Note: the PDK is modified. The flow below ran on ASAP7 with modified .lib files, in which the cells' delays, pin capacitances and power were randomly rescaled. The results are therefore not those of the original ASAP7. The other PDK files (.lef, .gds, wire RC) are unchanged.

$ cat src/rtl/adder_tree5_signed_pipe_pkg.sv
// Shared constants and helpers for the five-input signed adder tree.
// Operands are widened by ADDER_TREE_GUARD_BITS so that a sum of five can never overflow.
package adder_tree5_signed_pipe_pkg;

    localparam int ADDER_TREE_GUARD_BITS = 3;

    // Replicated sign bit that is prepended to an operand to widen it without changing its value.
    function automatic logic [ADDER_TREE_GUARD_BITS-1:0] sign_guard(input logic msb);
        return {ADDER_TREE_GUARD_BITS{msb}};
    endfunction

endpackage

$ cat src/rtl/adder_tree5_signed_pipe_signed_add_reg.sv
// Two-operand two's-complement adder with a registered output.
// Callers size W so that the sum is exact.
module signed_add_reg
    import adder_tree5_signed_pipe_pkg::*;
#(
    parameter int W = 20 + ADDER_TREE_GUARD_BITS
) (
    input  logic         clk,
    input  logic         rst_n,
    input  logic [W-1:0] a,
    input  logic [W-1:0] b,
    output logic [W-1:0] sum
);

    always_ff @(posedge clk or negedge rst_n) begin
        if (!rst_n) begin
            sum <= '0;
        end else begin
            sum <= a + b;
        end
    end

endmodule

$ cat src/rtl/adder_tree5_signed_pipe.sv
// Five-input signed adder tree over three register stages; one operand set per clock.
// Flow control: in_valid marks a set as live and travels alongside it; there is no ready, nothing stalls.
module adder_tree5_signed_pipe
    import adder_tree5_signed_pipe_pkg::*;
#(
    parameter int WIDTH = 20
) (
    input  logic                                   clk,
    input  logic                                   rst_n,
    input  logic                                   in_valid,
    input  logic [WIDTH-1:0]                       A1,
    input  logic [WIDTH-1:0]                       A2,
    input  logic [WIDTH-1:0]                       A3,
    input  logic [WIDTH-1:0]                       A4,
    input  logic [WIDTH-1:0]                       A5,
    output logic [WIDTH+ADDER_TREE_GUARD_BITS-1:0] S,
    output logic                                   out_valid
);

    localparam int SW = WIDTH + ADDER_TREE_GUARD_BITS;

    logic [SW-1:0] a1_x, a2_x, a3_x, a4_x, a5_x;
    logic [SW-1:0] p12, p34, p5;
    logic [SW-1:0] q, q5;
    logic          v1, v2;

    assign a1_x = {sign_guard(A1[WIDTH-1]), A1};
    assign a2_x = {sign_guard(A2[WIDTH-1]), A2};
    assign a3_x = {sign_guard(A3[WIDTH-1]), A3};
    assign a4_x = {sign_guard(A4[WIDTH-1]), A4};
    assign a5_x = {sign_guard(A5[WIDTH-1]), A5};

    // Stage 1: two pairwise sums; the odd operand rides along.
    signed_add_reg #(.W(SW)) u_add_p12 (
        .clk   (clk),
        .rst_n (rst_n),
        .a     (a1_x),
        .b     (a2_x),
        .sum   (p12)
    );

    signed_add_reg #(.W(SW)) u_add_p34 (
        .clk   (clk),
        .rst_n (rst_n),
        .a     (a3_x),
        .b     (a4_x),
        .sum   (p34)
    );

    // Stage 2: combine the pairs.
    signed_add_reg #(.W(SW)) u_add_q (
        .clk   (clk),
        .rst_n (rst_n),
        .a     (p12),
        .b     (p34),
        .sum   (q)
    );

    // Data registers load every cycle; only the valid bit qualifies what S means.
    always_ff @(posedge clk or negedge rst_n) begin
        if (!rst_n) begin
            p5        <= '0;
            v1        <= 1'b0;
            q5        <= '0;
            v2        <= 1'b0;
            S         <= '0;
            out_valid <= 1'b0;
        end else begin
            p5        <= a5_x;
            v1        <= in_valid;
            q5        <= p5;
            v2        <= v1;
            S         <= q + q5;
            out_valid <= v2;
        end
    end

endmodule

$ cat config.mk
export PLATFORM = asap7
export DESIGN_NAME = adder_tree5_signed_pipe
export DESIGN_NICKNAME = d
export VERILOG_FILES = /design/src/rtl/adder_tree5_signed_pipe_pkg.sv /design/src/rtl/adder_tree5_signed_pipe_signed_add_reg.sv /design/src/rtl/adder_tree5_signed_pipe.sv
export SDC_FILE = /design/constraint.sdc
export NUM_CORES = 1
export LEC_CHECK = 0
export ABC_AREA = 1
export BC_NLDM_LIB_FILES = /design/modified/asap7sc7p5t_AO_RVT_FF_nldm_211120.lib /design/modified/asap7sc7p5t_INVBUF_RVT_FF_nldm_220122.lib /design/modified/asap7sc7p5t_OA_RVT_FF_nldm_211120.lib /design/modified/asap7sc7p5t_SIMPLE_RVT_FF_nldm_211120.lib /design/modified/asap7sc7p5t_SEQ_RVT_FF_nldm_220123.lib
export BUFFER_PORTS_ARGS = -buffer_cell BUFx4_ASAP7_75t_R
export CAP_MARGIN = 20
export CORE_AREA = 0.5 0.5 16.8 17
export CORNER = BC
export CTS_CLUSTER_SIZE = 10
export DETAILED_ROUTE_END_ITERATION = 12
export DIE_AREA = 0 0 17.3 17.5
export PLACE_DENSITY = 0.86
export SYNTH_ARGS = -nofsm -noshare
export SYNTH_HDL_FRONTEND = slang
export SYNTH_SLANG_ARGS = --single-unit
$ cat constraint.sdc
# times in ps, capacitances in fF
create_clock -name clk -period 200 [get_ports clk]
set_input_delay 40 -clock clk [delete_from_list [all_inputs] [get_ports clk]]
set_output_delay 40 -clock clk [all_outputs]
set_load 2 [all_outputs]
$ cat asap7_excerpts/config.mk
# From asap7/config.mk (excerpt)
# A value set with ?= is a default, which the design's own settings replace.
export DONT_USE_CELLS          = *x1p*_ASAP7* *xp*_ASAP7*
export DONT_USE_CELLS          += SDF* ICG*
export PLACE_DENSITY ?= 0.60
export MIN_ROUTING_LAYER       ?= M2
export MIN_CLK_ROUTING_LAYER   ?= M4
export MAX_ROUTING_LAYER       ?= M7
$ cat asap7_excerpts/tech.lef
# From asap7/lef/asap7_tech_1x_201209.lef (excerpt)
LAYER M2
  TYPE ROUTING ;
  DIRECTION HORIZONTAL ;
  WIDTH 0.018 ;
  PITCH 0.045 0.036 ;
END M2
LAYER M3
  TYPE ROUTING ;
  DIRECTION VERTICAL ;
  PITCH 0.036 ;
  WIDTH 0.018 ;
END M3
LAYER M4
  TYPE ROUTING ;
  DIRECTION HORIZONTAL ;
  PITCH 0.048 ;
  WIDTH 0.024 ;
END M4
LAYER M5
  TYPE ROUTING ;
  DIRECTION VERTICAL ;
  PITCH 0.048 ;
  WIDTH 0.024 ;
END M5
LAYER M6
  TYPE ROUTING ;
  DIRECTION HORIZONTAL ;
  PITCH 0.064 ;
  WIDTH 0.032 ;
END M6
LAYER M7
  TYPE ROUTING ;
  DIRECTION VERTICAL ;
  PITCH 0.064 ;
  WIDTH 0.032 ;
  TYPE ROUTING ;
  DIRECTION VERTICAL ;
END M7
# From asap7/lef/asap7sc7p5t_28_R_1x_220121a.lef (excerpt)
SITE asap7sc7p5t
  CLASS CORE ;
  SIZE 0.054 BY 0.270 ;
END asap7sc7p5t
$ cat asap7_excerpts/setRC.tcl
# From asap7/setRC.tcl (excerpt)
# Resistance in kohm and capacitance in fF, per um of wire. Final timing uses extracted values instead.
set_layer_rc -layer M2 -resistance 4.62311E-02 -capacitance 1.84542E-01
set_layer_rc -layer M3 -resistance 3.63251E-02 -capacitance 1.53955E-01
set_layer_rc -layer M4 -resistance 2.03083E-02 -capacitance 1.89434E-01
set_layer_rc -layer M5 -resistance 1.93005E-02 -capacitance 1.71593E-01
set_layer_rc -layer M6 -resistance 1.18619E-02 -capacitance 1.76146E-01
set_layer_rc -layer M7 -resistance 1.25311E-02 -capacitance 1.47030E-01
set_wire_rc -signal -resistance 3.23151E-02 -capacitance 1.73323E-01
set_wire_rc -clock -resistance 5.13971E-02 -capacitance 1.44549E-01
$ cat asap7_excerpts/modified/cells.lib
/* modified .lib: these are not the original PDK's values */
/* Excerpt of the modified library that the flow read. It holds, for a selection of cell families,
   the type with the most instances after synthesis of run 1. Some cells of the worst setup path
   after layout of run 1 are included. Some of that path's arcs have their delay table, with only
   the index points near the path's slews and loads. Where several tables fit an arc's edges, the
   slowest sets its delay; tables that set no delay on this path are left out. The other tables are
   samples, cut to their first index points. All files have the units and conditions of the first.
   Other cells, attributes and tables are omitted. */
/* /design/modified/asap7sc7p5t_AO_RVT_FF_nldm_211120.lib (modified) */
library (asap7sc7p5t_AO_RVT_FF_nldm_211120) {
  delay_model : table_lookup;
  capacitive_load_unit (1,ff);
  leakage_power_unit : "1pW";
  time_unit : "1ps";
  voltage_unit : "1V";
  nom_voltage : 0.77;
  lu_table_template (delay_template_7x7_x1) {
    variable_1 : input_net_transition;
    variable_2 : total_output_net_capacitance;
  }
  cell (AOI21x1_ASAP7_75t_R) {
    area : 0.11664;
    leakage_power () {
      value : 133.308;
    }
    pin (Y) {
      direction : output;
      function : "(!A1 * !B) + (!A2 * !B)";
      timing () {
        related_pin : "A2";
        timing_sense : negative_unate;
        timing_type : combinational;
        cell_fall (delay_template_7x7_x1) {
          index_1 ("5, 10");
          index_2 ("0.72, 1.44, 2.88");
          values ( \
            "3.44465, 4.29656, 5.95832", \
            "3.9496, 4.85215, 6.5281" \
          );
        }
      }
    }
    pin (A1) {
      direction : input;
      capacitance : 1.28938;
      rise_capacitance : 1.27221;
      fall_capacitance : 1.28938;
    }
    pin (A2) {
      direction : input;
      capacitance : 1.13336;
      rise_capacitance : 1.13239;
      fall_capacitance : 1.13336;
    }
    pin (B) {
      direction : input;
      capacitance : 1.29128;
      rise_capacitance : 1.29128;
      fall_capacitance : 1.2887;
    }
  }
}
/* /design/modified/asap7sc7p5t_INVBUF_RVT_FF_nldm_220122.lib (modified) */
library (asap7sc7p5t_INVBUF_RVT_FF_nldm_211120) {
  lu_table_template (delay_template_7x7_x1) {
    variable_1 : input_net_transition;
    variable_2 : total_output_net_capacitance;
  }
  cell (BUFx6f_ASAP7_75t_R) {
    area : 0.1458;
    leakage_power () {
      value : 584.483;
    }
    pin (Y) {
      direction : output;
      function : "A";
      timing () {
        related_pin : "A";
        timing_sense : positive_unate;
        timing_type : combinational;
        cell_rise (delay_template_7x7_x1) {
          index_1 ("5, 10, 20");
          index_2 ("2.88, 5.76, 11.52");
          values ( \
            "9.83805, 11.3329, 13.9179", \
            "11.2246, 12.7119, 15.2744", \
            "13.4556, 14.9601, 17.5337" \
          );
        }
      }
    }
    pin (A) {
      direction : input;
      capacitance : 1.19984;
      rise_capacitance : 1.19984;
      fall_capacitance : 1.19666;
    }
  }
  cell (INVx1_ASAP7_75t_R) {
    area : 0.04374;
    leakage_power () {
      value : 84.1498;
    }
    pin (Y) {
      direction : output;
      function : "!A";
      timing () {
        related_pin : "A";
        timing_sense : negative_unate;
        timing_type : combinational;
        cell_fall (delay_template_7x7_x1) {
          index_1 ("10, 20");
          index_2 ("2.88, 5.76");
          values ( \
            "7.504, 11.8632", \
            "9.47687, 14.0245" \
          );
        }
      }
    }
    pin (A) {
      direction : input;
      capacitance : 0.608507;
      rise_capacitance : 0.608473;
      fall_capacitance : 0.608507;
    }
  }
}
/* /design/modified/asap7sc7p5t_OA_RVT_FF_nldm_211120.lib (modified) */
library (asap7sc7p5t_OA_RVT_FF_nldm_211120) {
  lu_table_template (delay_template_7x7_x1) {
    variable_1 : input_net_transition;
    variable_2 : total_output_net_capacitance;
  }
  cell (OAI21x1_ASAP7_75t_R) {
    area : 0.11664;
    leakage_power () {
      value : 245.42;
    }
    pin (Y) {
      direction : output;
      function : "(!A1 * !A2) + (!B)";
      timing () {
        related_pin : "A2";
        timing_sense : negative_unate;
        timing_type : combinational;
        cell_fall (delay_template_7x7_x1) {
          index_1 ("5, 10");
          index_2 ("0.72, 1.44, 2.88");
          values ( \
            "3.56161, 4.42267, 6.11071", \
            "4.08314, 5.00127, 6.69825" \
          );
        }
      }
    }
    pin (A1) {
      direction : input;
      capacitance : 1.00376;
      rise_capacitance : 1.00376;
      fall_capacitance : 0.992185;
    }
    pin (A2) {
      direction : input;
      capacitance : 0.873925;
      rise_capacitance : 0.872864;
      fall_capacitance : 0.873925;
    }
    pin (B) {
      direction : input;
      capacitance : 1.1169;
      rise_capacitance : 1.1164;
      fall_capacitance : 1.1169;
    }
  }
}
/* /design/modified/asap7sc7p5t_SIMPLE_RVT_FF_nldm_211120.lib (modified) */
library (asap7sc7p5t_SIMPLE_RVT_FF_nldm_250407) {
  lu_table_template (delay_template_7x7) {
    variable_1 : input_net_transition;
    variable_2 : total_output_net_capacitance;
  }
  power_lut_template (power_template_7x7) {
    variable_1 : input_transition_time;
    variable_2 : total_output_net_capacitance;
  }
  cell (AND2x2_ASAP7_75t_R) {
    area : 0.08748;
    cell_leakage_power : 122.462;
    leakage_power () {
      value : 122.462;
    }
    pin (Y) {
      direction : output;
      function : "(A * B)";
      timing () {
        related_pin : "A";
        timing_sense : positive_unate;
        timing_type : combinational;
        cell_rise (delay_template_7x7) {
          index_1 ("5, 10");
          index_2 ("1.44, 2.88, 5.76");
          values ( \
            "8.79588, 10.302, 12.9001", \
            "9.38298, 10.8877, 13.4823" \
          );
        }
      }
    }
    pin (A) {
      direction : input;
      capacitance : 0.565527;
      rise_capacitance : 0.565527;
      fall_capacitance : 0.554236;
    }
    pin (B) {
      direction : input;
      capacitance : 0.577011;
      rise_capacitance : 0.576139;
      fall_capacitance : 0.577011;
    }
  }
  cell (FAx1_ASAP7_75t_R) {
    area : 0.20412;
    cell_leakage_power : 273.408;
    leakage_power () {
      value : 273.408;
    }
    pin (CON) {
      direction : output;
      function : "(!A * !B) + (!A * !CI) + (!B * !CI)";
      timing () {
        related_pin : "B";
        timing_sense : negative_unate;
        timing_type : combinational;
        when : "(!A * CI)";
        cell_rise (delay_template_7x7) {
          index_1 ("5, 10, 20");
          index_2 ("1.44, 2.88, 5.76");
          values ( \
            "18.2537, 25.5083, 39.7896", \
            "19.6011, 26.9109, 41.2577", \
            "22.462, 29.8244, 44.2525" \
          );
        }
      }
    }
    pin (SN) {
      direction : output;
      function : "(A * B * !CI) + (A * !B * CI) + (!A * B * CI) + (!A * !B * !CI)";
    }
    pin (A) {
      direction : input;
      capacitance : 1.90025;
      rise_capacitance : 1.90025;
      fall_capacitance : 1.8985;
    }
    pin (B) {
      direction : input;
      capacitance : 2.08504;
      rise_capacitance : 2.082;
      fall_capacitance : 2.08504;
    }
    pin (CI) {
      direction : input;
      capacitance : 1.5357;
      rise_capacitance : 1.53361;
      fall_capacitance : 1.5357;
    }
  }
  cell (NAND2x1_ASAP7_75t_R) {
    area : 0.08748;
    cell_leakage_power : 118.297;
    leakage_power () {
      value : 118.297;
    }
    pin (Y) {
      direction : output;
      function : "(!A) + (!B)";
      timing () {
        related_pin : "A";
        timing_sense : negative_unate;
        timing_type : combinational;
        cell_rise (delay_template_7x7) {
          index_1 ("5, 10");
          index_2 ("0.72, 1.44");
          values ( \
            "4.73051, 5.95189", \
            "5.73033, 6.959" \
          );
        }
      }
      internal_power () {
        related_pin : "B";
        rise_power (power_template_7x7) {
          index_1 ("5, 10, 20");
          index_2 ("0.72, 1.44, 2.88");
          values ( \
            "0.202014, 0.220866, 0.238116", \
            "0.184248, 0.200605, 0.21963", \
            "0.177968, 0.187753, 0.20088" \
          );
        }
      }
    }
    pin (A) {
      direction : input;
      capacitance : 0.787655;
      rise_capacitance : 0.787655;
      fall_capacitance : 0.763076;
    }
    pin (B) {
      direction : input;
      capacitance : 0.788801;
      rise_capacitance : 0.787626;
      fall_capacitance : 0.788801;
    }
  }
  cell (NOR2x1_ASAP7_75t_R) {
    area : 0.08748;
    cell_leakage_power : 96.7918;
    leakage_power () {
      value : 96.7918;
    }
    pin (Y) {
      direction : output;
      function : "(!A * !B)";
      timing () {
        related_pin : "B";
        timing_sense : negative_unate;
        timing_type : combinational;
        cell_fall (delay_template_7x7) {
          index_1 ("10, 20");
          index_2 ("0.72, 1.44, 2.88");
          values ( \
            "4.75281, 6.07845, 8.42806", \
            "5.90289, 7.65576, 10.4589" \
          );
        }
      }
      internal_power () {
        related_pin : "B";
        rise_power (power_template_7x7) {
          index_1 ("5, 10");
          index_2 ("0.72, 1.44");
          values ( \
            "0.3147, 0.321972", \
            "0.306614, 0.312645" \
          );
        }
      }
    }
    pin (A) {
      direction : input;
      capacitance : 0.740819;
      rise_capacitance : 0.71587;
      fall_capacitance : 0.740819;
    }
    pin (B) {
      direction : input;
      capacitance : 0.750849;
      rise_capacitance : 0.750849;
      fall_capacitance : 0.749516;
    }
  }
  cell (NOR3x1_ASAP7_75t_R) {
    area : 0.16038;
    pin (Y) {
      direction : output;
      function : "(!A * !B * !C)";
      timing () {
        related_pin : "C";
        timing_sense : negative_unate;
        timing_type : combinational;
        cell_fall (delay_template_7x7) {
          index_1 ("40, 80");
          index_2 ("0.72, 1.44, 2.88");
          values ( \
            "12.2071, 13.9289, 16.9452", \
            "16.2083, 18.4125, 22.2926" \
          );
        }
      }
    }
    pin (A) {
      direction : input;
      capacitance : 0.975956;
      rise_capacitance : 0.975956;
      fall_capacitance : 0.972754;
    }
    pin (B) {
      direction : input;
      capacitance : 0.949613;
      rise_capacitance : 0.91611;
      fall_capacitance : 0.949613;
    }
    pin (C) {
      direction : input;
      capacitance : 0.922896;
      rise_capacitance : 0.885748;
      fall_capacitance : 0.922896;
    }
  }
  cell (OR2x2_ASAP7_75t_R) {
    area : 0.08748;
    cell_leakage_power : 294.765;
    leakage_power () {
      value : 294.765;
    }
    pin (Y) {
      direction : output;
      function : "(A) + (B)";
      timing () {
        related_pin : "A";
        timing_sense : positive_unate;
        timing_type : combinational;
        cell_rise (delay_template_7x7) {
          index_1 ("5, 10, 20");
          index_2 ("1.44, 2.88, 5.76");
          values ( \
            "7.99887, 9.31784, 11.643", \
            "8.87286, 10.1884, 12.5179", \
            "10.5201, 11.8356, 14.1589" \
          );
        }
      }
    }
    pin (A) {
      direction : input;
      capacitance : 0.493742;
      rise_capacitance : 0.482899;
      fall_capacitance : 0.493742;
    }
    pin (B) {
      direction : input;
      capacitance : 0.491956;
      rise_capacitance : 0.491956;
      fall_capacitance : 0.491465;
    }
  }
  cell (TIEHIx1_ASAP7_75t_R) {
    area : 0.04374;
    cell_leakage_power : 2.20536;
    leakage_power () {
      value : 2.20536;
    }
    pin (H) {
      direction : output;
      function : "1";
    }
  }
  cell (XOR2x2_ASAP7_75t_R) {
    area : 0.16038;
    cell_leakage_power : 239.734;
    leakage_power () {
      value : 239.734;
    }
    pin (Y) {
      direction : output;
      function : "(A * !B) + (!A * B)";
      timing () {
        related_pin : "A";
        timing_sense : non_unate;
        timing_type : combinational;
        cell_rise (delay_template_7x7) {
          index_1 ("5, 10, 20");
          index_2 ("1.44, 2.88");
          values ( \
            "20.185, 22.444", \
            "21.4671, 23.7298", \
            "23.697, 25.9616" \
          );
        }
      }
    }
    pin (A) {
      direction : input;
      capacitance : 0.796661;
      rise_capacitance : 0.734975;
      fall_capacitance : 0.796661;
    }
    pin (B) {
      direction : input;
      capacitance : 0.865392;
      rise_capacitance : 0.865392;
      fall_capacitance : 0.86016;
    }
  }
}
/* /design/modified/asap7sc7p5t_SEQ_RVT_FF_nldm_220123.lib (modified) */
library (asap7sc7p5t_SEQ_RVT_FF_nldm_220123) {
  lu_table_template (delay_template_7x7) {
    variable_1 : input_net_transition;
    variable_2 : total_output_net_capacitance;
  }
  power_lut_template (passive_power_template_7x1) {
    variable_1 : input_transition_time;
  }
  cell (DFFASRHQNx1_ASAP7_75t_R) {
    area : 0.37908;
    leakage_power () {
      value : 554.853;
    }
    pin (QN) {
      direction : output;
      function : "IQN";
      timing () {
        related_pin : "CLK";
        timing_sense : non_unate;
        timing_type : rising_edge;
        cell_rise (delay_template_7x7) {
          index_1 ("5, 10");
          index_2 ("0.72, 1.44, 2.88");
          values ( \
            "36.5745, 40.071, 45.8423", \
            "38.0744, 41.581, 47.3551" \
          );
        }
      }
    }
    pin (CLK) {
      direction : input;
      capacitance : 0.352206;
      rise_capacitance : 0.352206;
      fall_capacitance : 0.352071;
      internal_power () {
        when : "(!D * !RESETN * !SETN * !QN)";
        rise_power (passive_power_template_7x1) {
          index_1 ("5, 10, 20");
          values ( \
            "0.17394, 0.171423, 0.168985" \
          );
        }
      }
    }
    pin (D) {
      direction : input;
      capacitance : 0.4364;
      rise_capacitance : 0.4364;
      fall_capacitance : 0.434358;
    }
    pin (RESETN) {
      direction : input;
      capacitance : 0.562036;
      rise_capacitance : 0.562036;
      fall_capacitance : 0.560212;
    }
    pin (SETN) {
      direction : input;
      capacitance : 0.815122;
      rise_capacitance : 0.813477;
      fall_capacitance : 0.815122;
    }
    ff (IQN,IQNN) {
      clear : "!SETN";
      clocked_on : "CLK";
      next_state : "!D";
      preset : "!RESETN";
    }
  }
}
(results with the modified .lib)
Yosys cells after proc, flatten, opt, wreduce, memory -nomap -nowiden. Cells that the tools add are included.

Add/sub/neg operators: 4.

Operators with widths (number): $add 20x20->21 (2); $add 22x20->23 (1); $add 21x21->22 (1).

Bits in registers: 130. Input port bits: 103. Output and inout bits: 24. Logic and storage cells: 13.

Longest topological paths before layout. Gate-level depths: netlist of run 1.

Word-level depth: 1. Gate-level depth with buffers: 12. Gate-level depth less buffers: 12.

Cells and area by module. From an unflattened synthesis of run 1, not the netlist that was laid out.

Cell total of the unflattened synthesis: 1722. Area total of the unflattened synthesis: 197.326 sq um.

By module, submodules not included: signed_add_reg (times used 3, cells each 405, area each 43.842 sq um, sequential area each 8.719 sq um); adder_tree5_signed_pipe (times used 1, cells each 507, area each 65.800 sq um, sequential area each 25.019 sq um).

Worst setup path after synthesis of run 1. No wires, ideal clock.

Path kind: register -> register. Start: reg u_add_p12.sum[0]. End: reg u_add_q.sum[20]. Setup time: 14.4 ps. Data arrival time: 150.6 ps. Required time: 185.6 ps. Setup slack: 34.9 ps. Cell stages (with the launch flop): 12. Path buffers: 0. Clock period less this slack: 165.1 ps. Cell sequence: DFFASRHQNx1 NOR2x2 FAx1 NOR3x1 NOR2x1 NOR2x1 INVx1 AOI21x1 INVx1 OAI21x1 FAx1 INVx1.

Longest elaborated chain between the ends: 1.

Ends and longest elaborated chain: start: declaration (line adder_tree5_signed_pipe_signed_add_reg.sv:12) `output logic [W-1:0] sum`; start signal: assignment (line adder_tree5_signed_pipe_signed_add_reg.sv:19) `sum <= a + b;`; $add 21x21->22 (line adder_tree5_signed_pipe_signed_add_reg.sv:19); end signal: assignment (line adder_tree5_signed_pipe_signed_add_reg.sv:19); end: declaration (line adder_tree5_signed_pipe_signed_add_reg.sv:12).

Every way passes these cells.

Final worst setup path of run 1.
Start: reg u_add_p34.sum[1]. End: reg u_add_q.sum[20].

Longest elaborated chain between the ends: 1.

Ends and longest elaborated chain (line): start: declaration (adder_tree5_signed_pipe_signed_add_reg.sv:12); start signal: assignment (adder_tree5_signed_pipe_signed_add_reg.sv:19); $add 21x21->22 (adder_tree5_signed_pipe_signed_add_reg.sv:19).

Every way passes these cells.

The excerpt's cells in the synthesized netlist of run 1.
Instances and area: NAND2x1 (number 261, area of all instances 22.832 sq um); INVx1 (number 258, area of all instances 11.285 sq um); NOR2x1 (number 159, area of all instances 13.909 sq um); DFFASRHQNx1 (number 130, area of all instances 49.280 sq um); OAI21x1 (number 94, area of all instances 10.964 sq um); AOI21x1 (number 81, area of all instances 9.448 sq um); XOR2x2 (number 30, area of all instances 4.811 sq um); OR2x2 (number 26, area of all instances 2.274 sq um); AND2x2 (number 16, area of all instances 1.400 sq um); FAx1 (number 7, area of all instances 1.429 sq um); NOR3x1 (number 2, area of all instances 0.321 sq um); BUFx6f (number 1, area of all instances 0.146 sq um); TIEHIx1 (number 1, area of all instances 0.044 sq um); other types (17) (number 190, area of all instances 23.576 sq um); all cells (number 1256, area of all instances 151.719 sq um).

Cell delays on the worst setup path of the routed design of run 1. Extracted parasitics: loads include the wires, and delays are computed at the effective capacitance, not at the whole load.

Path kind: register -> register. Clock arrival at the launching flip-flop: 51.0 ps.

Arcs: DFFASRHQNx1 (arc CLK -> QN, edge in and out rise -> rise, wire delay to the input 0.0 ps, input slew 8.2 ps, fanout 2, load capacitance 1.61 fF, arc delay 41.7 ps); INVx1 (arc A -> Y, edge in and out rise -> fall, wire delay to the input 0.1 ps, input slew 19.3 ps, fanout 2, load capacitance 3.29 fF, arc delay 9.8 ps); FAx1 (arc B -> CON, edge in and out fall -> rise, wire delay to the input 0.3 ps, input slew 13.7 ps, fanout 3, load capacitance 2.66 fF, arc delay 26.8 ps); NOR3x1 (arc C -> Y, edge in and out rise -> fall, wire delay to the input 0.1 ps, input slew 43.4 ps, fanout 2, load capacitance 2.07 fF, arc delay 15.6 ps); NOR2x1 (arc B -> Y, edge in and out fall -> rise, wire delay to the input 0.3 ps, input slew 17.1 ps, fanout 2, load capacitance 1.87 fF, arc delay 8.3 ps); NOR2x1 (arc B -> Y, edge in and out rise -> fall, wire delay to the input 0.1 ps, input slew 11.2 ps, fanout 3, load capacitance 2.53 fF, arc delay 7.9 ps); INVx1 (arc A -> Y, edge in and out fall -> rise, wire delay to the input 0.3 ps, input slew 11.5 ps, fanout 1, load capacitance 1.23 fF, arc delay 5.6 ps); AOI21x1 (arc A2 -> Y, edge in and out rise -> fall, wire delay to the input 0.1 ps, input slew 7.0 ps, fanout 3, load capacitance 2.22 fF, arc delay 5.4 ps); INVx1 (arc A -> Y, edge in and out fall -> rise, wire delay to the input 0.2 ps, input slew 8.4 ps, fanout 1, load capacitance 1.08 fF, arc delay 4.7 ps); OAI21x1 (arc A2 -> Y, edge in and out rise -> fall, wire delay to the input 0.1 ps, input slew 6.0 ps, fanout 1, load capacitance 1.66 fF, arc delay 4.8 ps); FAx1 (arc CI -> SN, edge in and out fall -> fall, wire delay to the input 0.1 ps, input slew 7.2 ps, fanout 1, load capacitance 0.71 fF, arc delay 25.9 ps); INVx1 (arc A -> Y, edge in and out fall -> rise, wire delay to the input 0.1 ps, input slew 20.7 ps, fanout 1, load capacitance 0.52 fF, arc delay 5.3 ps).

Data arrival time: 214.6 ps. Required time: 236.4 ps. Setup slack: 21.8 ps.

(results with the modified .lib)
==> results.txt, run 1 <==
- Clock-pin transition on the worst setup and hold timing paths: 8 ps
* Arithmetic-cell share of the synthesized area counting full adders, half adders and majority gates: 1.20%
- Synthesis produced a netlist whose cell count is 1256.
* Post-layout min period: 178 ps
- Level count of the clock H-tree: 4
- After synthesis, the largest area contributor takes up 32.5% of total cell area.
- The floorplan step set the die height to 17.5 µm.
- Summing every instance area after synthesis gives 152 µm².
- First-pass GRT wire length: 4.09 mm
- Summing the areas of all compound-gate instances in the mapped netlist gives 17.2% of the synthesized area.
- The worst setup path is launched from a register.
- Data required time of the critical path: 236 ps
* Die area: 303 µm²
- Final estimated routing congestion in global placement: 0.561
- Fill cell count: 1328
- 0 antenna diodes ended up in the layout.
- Number of storage elements in the synthesis netlist: 130
- In this run the count of I/O pins placed on the die edge is 127.
* Average wire per standard cell: 1.40 µm
- The top cell types in the final layout, fill and taps aside, are NAND2x1 (261), INVx1 (258), NOR2x1 (159), DFFASRHQNx1 (130), TIEHIx1 (130).
* Number of buffers inserted by port buffering: 126
- The design draws 0.00391 W.
- Total CTS buffers: 17
- Final count of hold timing violations: 0
- At the pin with the least slew margin, the transition time is 104 ps.
- The flow ran to the end, and the final reports show no timing, DRC or antenna violations.
- For this run, the number of Yosys warnings is 1.
- The critical path ends at u_add_q.sum[20].
- Number of buffers added for setup after CTS: 0
- Clock Latency Late Sink: 52 ps
- Final number of setup-violating endpoints: 0
- Row generation in the floorplan step produced 60 rows.
- Total wire length after detailed routing: 2.39 mm
* Violation count after the first detailed-routing iteration: 102
* Total count of max-transition violations in the final report: 0
* Total overflow reported by the global router: 0
- The clock passes through at most 2 buffers.
- Register Area: 49.3 µm²
- Setup tns final: 0 ps
- Most frequent standard cell in the layout excluding fill and tap cells: NAND2x1
* FF-to-FF setup slack: 22 ps
- In this run the remaining antenna-violating nets after routing total 0.
* Distinct cell type count after synthesis: 30
- The first detailed-routing pass ran for 2 iterations.
* Share of synthesized area occupied by flip-flops and latches: 32.5%
- Unrepaired setup endpoints after global routing: no
- Counting tap cells, the placed design contains a total of 1632 instances.
* Achievable Freq: 5.61 GHz
* Die width: 17.3 µm
- Signal arrival time at the worst endpoint: 215 ps
- The worst path uses 89.1% of the clock period.
- For this run, the post-layout net count is 1684.
- Compared with the post-synthesis result, the final layout area differs by 20.1%.
* Type of the most critical hold path: primary input to async pin
* Leakage power summed over all cells: 211 nW
- Area used by multi-input combinational logic: 90.1 µm²
- Across the run, the number of max-cap violations was 0.
* CTS sink cnt: 130
- Vias post-DR: 9905
- Headroom to the max-slew limit came out at 67.4%.
- The initial utilization of the core area, before any placement, comes to 57.6%.
* Crit path kind: register to register
- Of the total synthesized cell area, the portion taken by AND, OR, NAND and NOR gates is 34.8%.
- Clock tree root buffer cell: BUFx4
- The number of global-route vias before repair is 9853.
* Category of the worst setup path capture point: register
- Of all nets on the critical path, the largest fanout is 3.
- Routed vias/inst: 5.81
* Mean area per synthesized cell: 0.121 µm²
- The finished layout holds 1706 standard cells, fillers aside.
* Largest family of logic cells by synthesized area: simple AND/OR/NAND/NOR gates
- Of the cells placed in the final design, the portion with a size suffix greater than 1 is 22.8%.
- Main area contributors after synthesis: DFFASRHQNx1 (32%), NAND2x1 (15%), NOR2x1 (9.2%)
- CTS tree: done
- Half-perimeter wire length after detailed placement: 2.10 mm
* Setup skew after layout: 3.48 ps
- In this run the critical register-to-register path is launched from u_add_p34.sum[1].
- The region available for standard cell placement spans 263 µm².
- Synthesized-area fraction occupied by xor and xnor cells: 6.14%
- Crit path from: u_add_p34.sum[1]
- Maximum ir drop on the vdd rail: 11100 µV
- Cell taking the most area after synthesis: DFFASRHQNx1
- Number of DRC violations after detailed routing: 0
* Worst Reg-to-Reg Cells: 11
* Global-route total usage across every layer: 10.2%
- The endpoint identified for the worst register-to-register timing path is u_add_q.sum[20].
- Dividing total power by cell area gives a power density of 21400 mW/mm².
- Entering global routing, the biggest net connects 60 pins.
cells in the mapped netlist:
| cell | count |
|---|---|
| NOR2x2 | 28 |
| AND3x1 | 5 |
| AOI211x1 | 1 |
| BUFx6f | 1 |
| XOR2x2 | 30 |
| MAJx2 | 3 |
| AOI21x1 | 81 |
| NAND2x2 | 21 |
| FAx1 | 7 |
| INVx2 | 15 |
| OA21x2 | 15 |
| NOR3x1 | 2 |
| NAND3x1 | 24 |
| AO21x1 | 46 |
| DFFASRHQNx1 | 130 |
| OR3x2 | 1 |
| AND4x1 | 1 |
| XOR2x1 | 13 |
| NOR2x1 | 159 |
| OR3x1 | 2 |
| AND2x2 | 16 |
| AND2x4 | 1 |
| XNOR2x1 | 10 |
| TIEHIx1 | 1 |
| XNOR2x2 | 3 |
| OR2x4 | 1 |
| NAND2x1 | 261 |
| INVx1 | 258 |
| OAI21x1 | 94 |
| OR2x2 | 26 |
sequential cells by signal (all words and copies together), names as in the netlist:
name,cells
S,23
q5,20
out_valid,1
u_add_p34.sum,21
p5,20
v1,1
u_add_q.sum,22
u_add_p12.sum,21
v2,1
metal layers:
| metal | wire length (µm) | vias up | global-route usage (%) |
|---|---|---|---|
| M7 | 0 | - | 0 |
| M6 | 0 | 0 | 0 |
| M5 | 57 | 0 | 2.18 |
| M4 | 135 | 70 | 2.38 |
| M3 | 1410 | 347 | 24.7 |
| M2 | 785 | 5247 | 19.9 |
| M1 | - | 4241 | - |
worst min path at each step:
stage              to  depth (start not counted)  slack (ps)
2_1_floorplan    S[0]                          0          23
3_3_place_gp    q5[1]                          1          28
3_5_place_dp   q5[19]                          1          28
4_1_cts        p5[10]                          2         0.1
5_1_grt         S[22]                          2           1
6_report        S[22]                          2           3
per-stage QoR:
stage	util (%)	cell area (µm²)	hold slack, ps	setup WS [ps]
after floorplan	-	157	23.3	34.9
after global placement	66.0	174	27.9	27.8
after detailed placement	66.0	174	27.9	24.5
after CTS	69.1	182	0.0955	22.3
after global routing	69.2	182	1.20	15.2
final	69.2	182	2.51	21.8
final cells by class:
cell class	count	area share (%)
sequential	130	27.0
timing repair buffer	171	8.91
tap	120	1.92
multi-input combinational	851	49.4
inverter	273	6.67
clock inverter	7	0.296
clock buffer	24	2.60
tie	130	3.12
critical path: stages (launching register included):
cell	delay, ps
DFFASRHQNx1	42
INVx1	10
FAx1	27
NOR3x1	16
NOR2x1	8
NOR2x1	8
INVx1	6
AOI21x1	5
INVx1	5
OAI21x1	5
FAx1	26
INVx1	5
cells by family after synthesis:
logic type,count (synthesis)
AOI/OAI and AO/OA,237
xor gates and xnor gates,56
adders and majority gates,10
buffers and inverters,274
DFF,130
other,1
and+or+nand+nor,548
power by group:
part	switching [W]	total (W)	internal, W
clock	0.000332	0.000898	0.000566
combinational	0.00144	0.00222	0.000781
sequential	0.000151	0.000792	0.000641
timing repair:
item | CTS | global route
endpoints found under the hold margin | 38 | 3
gates resized for setup | 0 | 0
hold buffers | 40 | 3
Power figures use the tool's default switching activity.
==> inputs of run 2 (changes only) <==
--- a/config.mk
+++ b/config.mk
@@ -11,6 +11,7 @@
 export CAP_MARGIN = 20
 export CORE_AREA = 0.5 0.5 16.8 17
 export CORNER = BC
+export CTS_BUF_LIST = BUFx16f_ASAP7_75t_R
 export CTS_CLUSTER_SIZE = 10
 export DETAILED_ROUTE_END_ITERATION = 12
 export DIE_AREA = 0 0 17.3 17.5
(results with the modified .lib)
==> run 2 against run 1 <==
  * Sequential share of layout area rose by 0.23 points
  * Critical path type unchanged
  * Clock-buffer cell count is 5 lower
  * Largest power group unchanged
  * Sequential cell count unchanged
==> results.txt, run 2 (synthesis results as in run 1) <==
- Tightest Pin Transition: 108 ps (+4.19 ps)
- First-pass GRT wire length: 4.04 mm (-1.2%)
- Critical path, cell by cell: INVx1, FAx1, NOR3x1, NOR2x1, NOR2x1, INVx1, AOI21x1, INVx1, OAI21x1, FAx1, INVx1
* Number of optimization iterations in the first detailed-route pass: 3 (+1)
- Post-detailed-placement cell area: 174 µm² (unchanged)
* Cell with the biggest individual delay on the critical path: DFFASRHQNx1
- The routed wire length per instance was 1.41 µm (+1.1%).
* Maximum buffer depth of the clock tree: 2 (unchanged)
- The routed via count was 9783 (-1.2%).
- The final cycle utilization of the critical path came to 89.9% (+0.78 points).
- The die extent in y is 17.5 µm (unchanged).
- Sw Pwr: 0.00197 W (+2.8%)
- Initial Util: 57.6% (unchanged)
* Number of buffers inserted by port buffering: 126 (unchanged)
- The routed wire length is 2.35 mm (-1.4%).
- The final routed DRC violation total is 0 (unchanged).
- Clock Latency Late Sink: 40 ps (-12 ps)
* Vias in the first global route: 9689 (-1.7%)
- The final antenna diode count came to 0 (unchanged).
- Global-route total usage across every layer: 10.1% (-0.11 points)
- The number of nets in the layout was 1641 (-2.6%).
- Largest stage delay on the critical path: 42 ps (about the same)
- The maximum number of pins on one net before global-route repair was 60 (unchanged).
* Worst Setup Start Kind: register
* Data required time of the critical path: 223 ps (-14 ps)
* Commonest non-fill, non-tap cells in the layout: NAND2x1 (261), INVx1 (260), NOR2x1 (159), DFFASRHQNx1 (130), TIEHIx1 (130)
* Maximum ir drop on the vdd rail: 14300 µV (+29%)
- Setup tns final: 0 ps (unchanged)
- Logic gate share of total power: 53.4% (-3.3 points)
- The width of the die is 17.3 µm (unchanged).
- CTS tree: done
- Internal power summed over all cells: 0.00216 W (+8.6%)
* CTS sink cnt: 130 (unchanged)
- The floorplan die area came to 303 µm² (unchanged).
- Placeable core region: 263 µm² (unchanged)
* Crit path kind: register to register
- Category of the worst setup path capture point: register
- The signal arrival time at the worst endpoint is 202 ps (-12 ps).
- Total number of placement rows: 60 (unchanged)
* Achievable Freq: 5.56 GHz (-0.87%)
- Leaving out fill and tap cells, the most frequent cell in the layout is NAND2x1.
- The largest registers in the layout are S (23), u_add_q.sum (22).
- The initial detailed-routing violation count is 98 (-3.9%).
- The fraction of power consumed by the clock network is 27.4% (+4.4 points).
* Sequential share of power: 19.2% (-1.1 points)
- The number of routed nets with antenna violations was 0 (unchanged).
- Post-CTS Hold Buffers: 0 (-100%)
- Worst hold margin: 2.81 ps (+0.300 ps)
- The clock buffer count from CTS was 17 (unchanged).
* Worst slew margin relative to its limit: 66.1% (-1.3 points)
- The count of boundary I/O pins is 127 (unchanged).
- Final count of hold timing violations: 0 (unchanged)
- Routed vias/inst: 5.88 (+1.3%)
- The path class of the tightest hold or removal check is primary input to register.
- Level count of the clock H-tree: 4 (unchanged)
* CTS-repair resized insts: 0 (unchanged)
- Top reg by flops: S
* Setup skew after layout: 4.45 ps (+0.966 ps)
* Cell seen most often among critical-path stages: INVx1
- Number of flip-flops under the largest register name: 23 (unchanged)
- The proportion of total power due to net switching was 47.7% (-1.4 points).
- The sum of internal, switching and leakage power was 0.00413 W (+5.8%).
* Number of buffers added for setup after CTS: 0 (unchanged)
* Synth-to-layout area growth: 19.1%
- Leakage power summed over all cells: 211 nW (about the same)
- Final estimated routing congestion in global placement: 0.561 (unchanged)
- Max-cap violations: 0 (unchanged)
* Clock-pin transition on the worst setup and hold timing paths: 8 ps (about the same)
- The number of max-slew violations in the final report is 0 (unchanged).
- Final number of setup-violating endpoints: 0 (unchanged)
- Clock tree root buffer cell: BUFx16f
- The maximum net fanout on the critical path is 3 (unchanged).
- Run status: completed
- Total overflow reported by the global router: 0 (unchanged)
* Share of final-layout standard cells stronger than drive strength 1: 20.5% (-2.3 points)
- Half-perimeter wire length after detailed placement: 2.10 mm (unchanged)
* Unrepaired setup endpoints after global routing: no
- The cell area after layout is 181 µm² (-0.83%).
- The clock period minus final worst setup slack came to 180 ps (+1.56 ps).
* Pwr per Cell Area: 22900 mW/mm² (+6.7%)
[run 2: changes by cell type in the layout (fill, tap and decap cells not counted), sizes merged]
cell / before / now
INV: 280 / 285
BUF: 195 / 147
[run 2: power by group through the flow]
stage	clock, W	sequential, W	combinational (W)
3_5_place_dp	0	0.000801	0.00221
5_1_grt	0.00118	0.000807	0.00234
2_1_floorplan	0	0.000780	0.00180
6_report	0.00113	0.000794	0.00220
3_3_place_gp	0	0.000793	0.00217
4_1_cts	0.00115	0.000795	0.00221
[run 2: critical path, delay by kind of cell (launching register included)]
family / cells / cell delay, ps
adder cells (fa/ha/maj): 2 / 53
flip-flops: 1 / 42
AND/OR/NAND/NOR: 3 / 32
buffers and inverters: 4 / 26
AO/OA/AOI/OAI: 2 / 10
[run 2: final cells by class]
cell class	count	area [µm²]
Timing Repair Buffer	128	13.1
Sequential cell	130	49.3
Multi-Input combinational cell	851	90.1
Tap cell	120	3.50
Clock buffer	19	6.09
Fill cell	1313	82.6
Clock inverter	12	0.802
Tie cell	130	5.69
Inverter	273	12.2
[run 2: final timing paths]
kind / startpoint / endpoint / slack (ps) / cells past startpoint
worst max-delay path: u_add_p34.sum[1] / u_add_q.sum[20] / 20 / 11
max in group asynchronous: rst_n / u_add_p12.sum[5] / 129 / 2
min in group asynchronous: rst_n / S[22] / 5 / 1
worst min register to register: p5[19] / q5[19] / 26 / 1
worst min-delay path: A5[16] / p5[16] / 3 / 1
worst max register to register: u_add_p34.sum[1] / u_add_q.sum[20] / 20 / 11
[run 2: through the flow]
| step | cells | setup slack (ps) | util (%) |
|---|---|---|---|
| final | 1663 | 20.3 | 68.6 |
| after floorplan | 1385 | 34.9 | - |
| after global routing | 1663 | 12.9 | 68.6 |
| after detailed placement | 1632 | 24.5 | 66.0 |
| after global placement | 1632 | 27.8 | 66.0 |
| after CTS | 1663 | 20.2 | 68.6 |
[run 2: layer usage]
layer	share of wire, %	vias up	track usage (%)	routed length [µm]
M3	59	335	24.3	1380
M4	5.5	72	2.47	130
M5	2.4	0	2.18	56
M6	0	0	0	0
M2	33	5220	19.6	781
M7	0	-	0	0
M1	-	4156	-	-
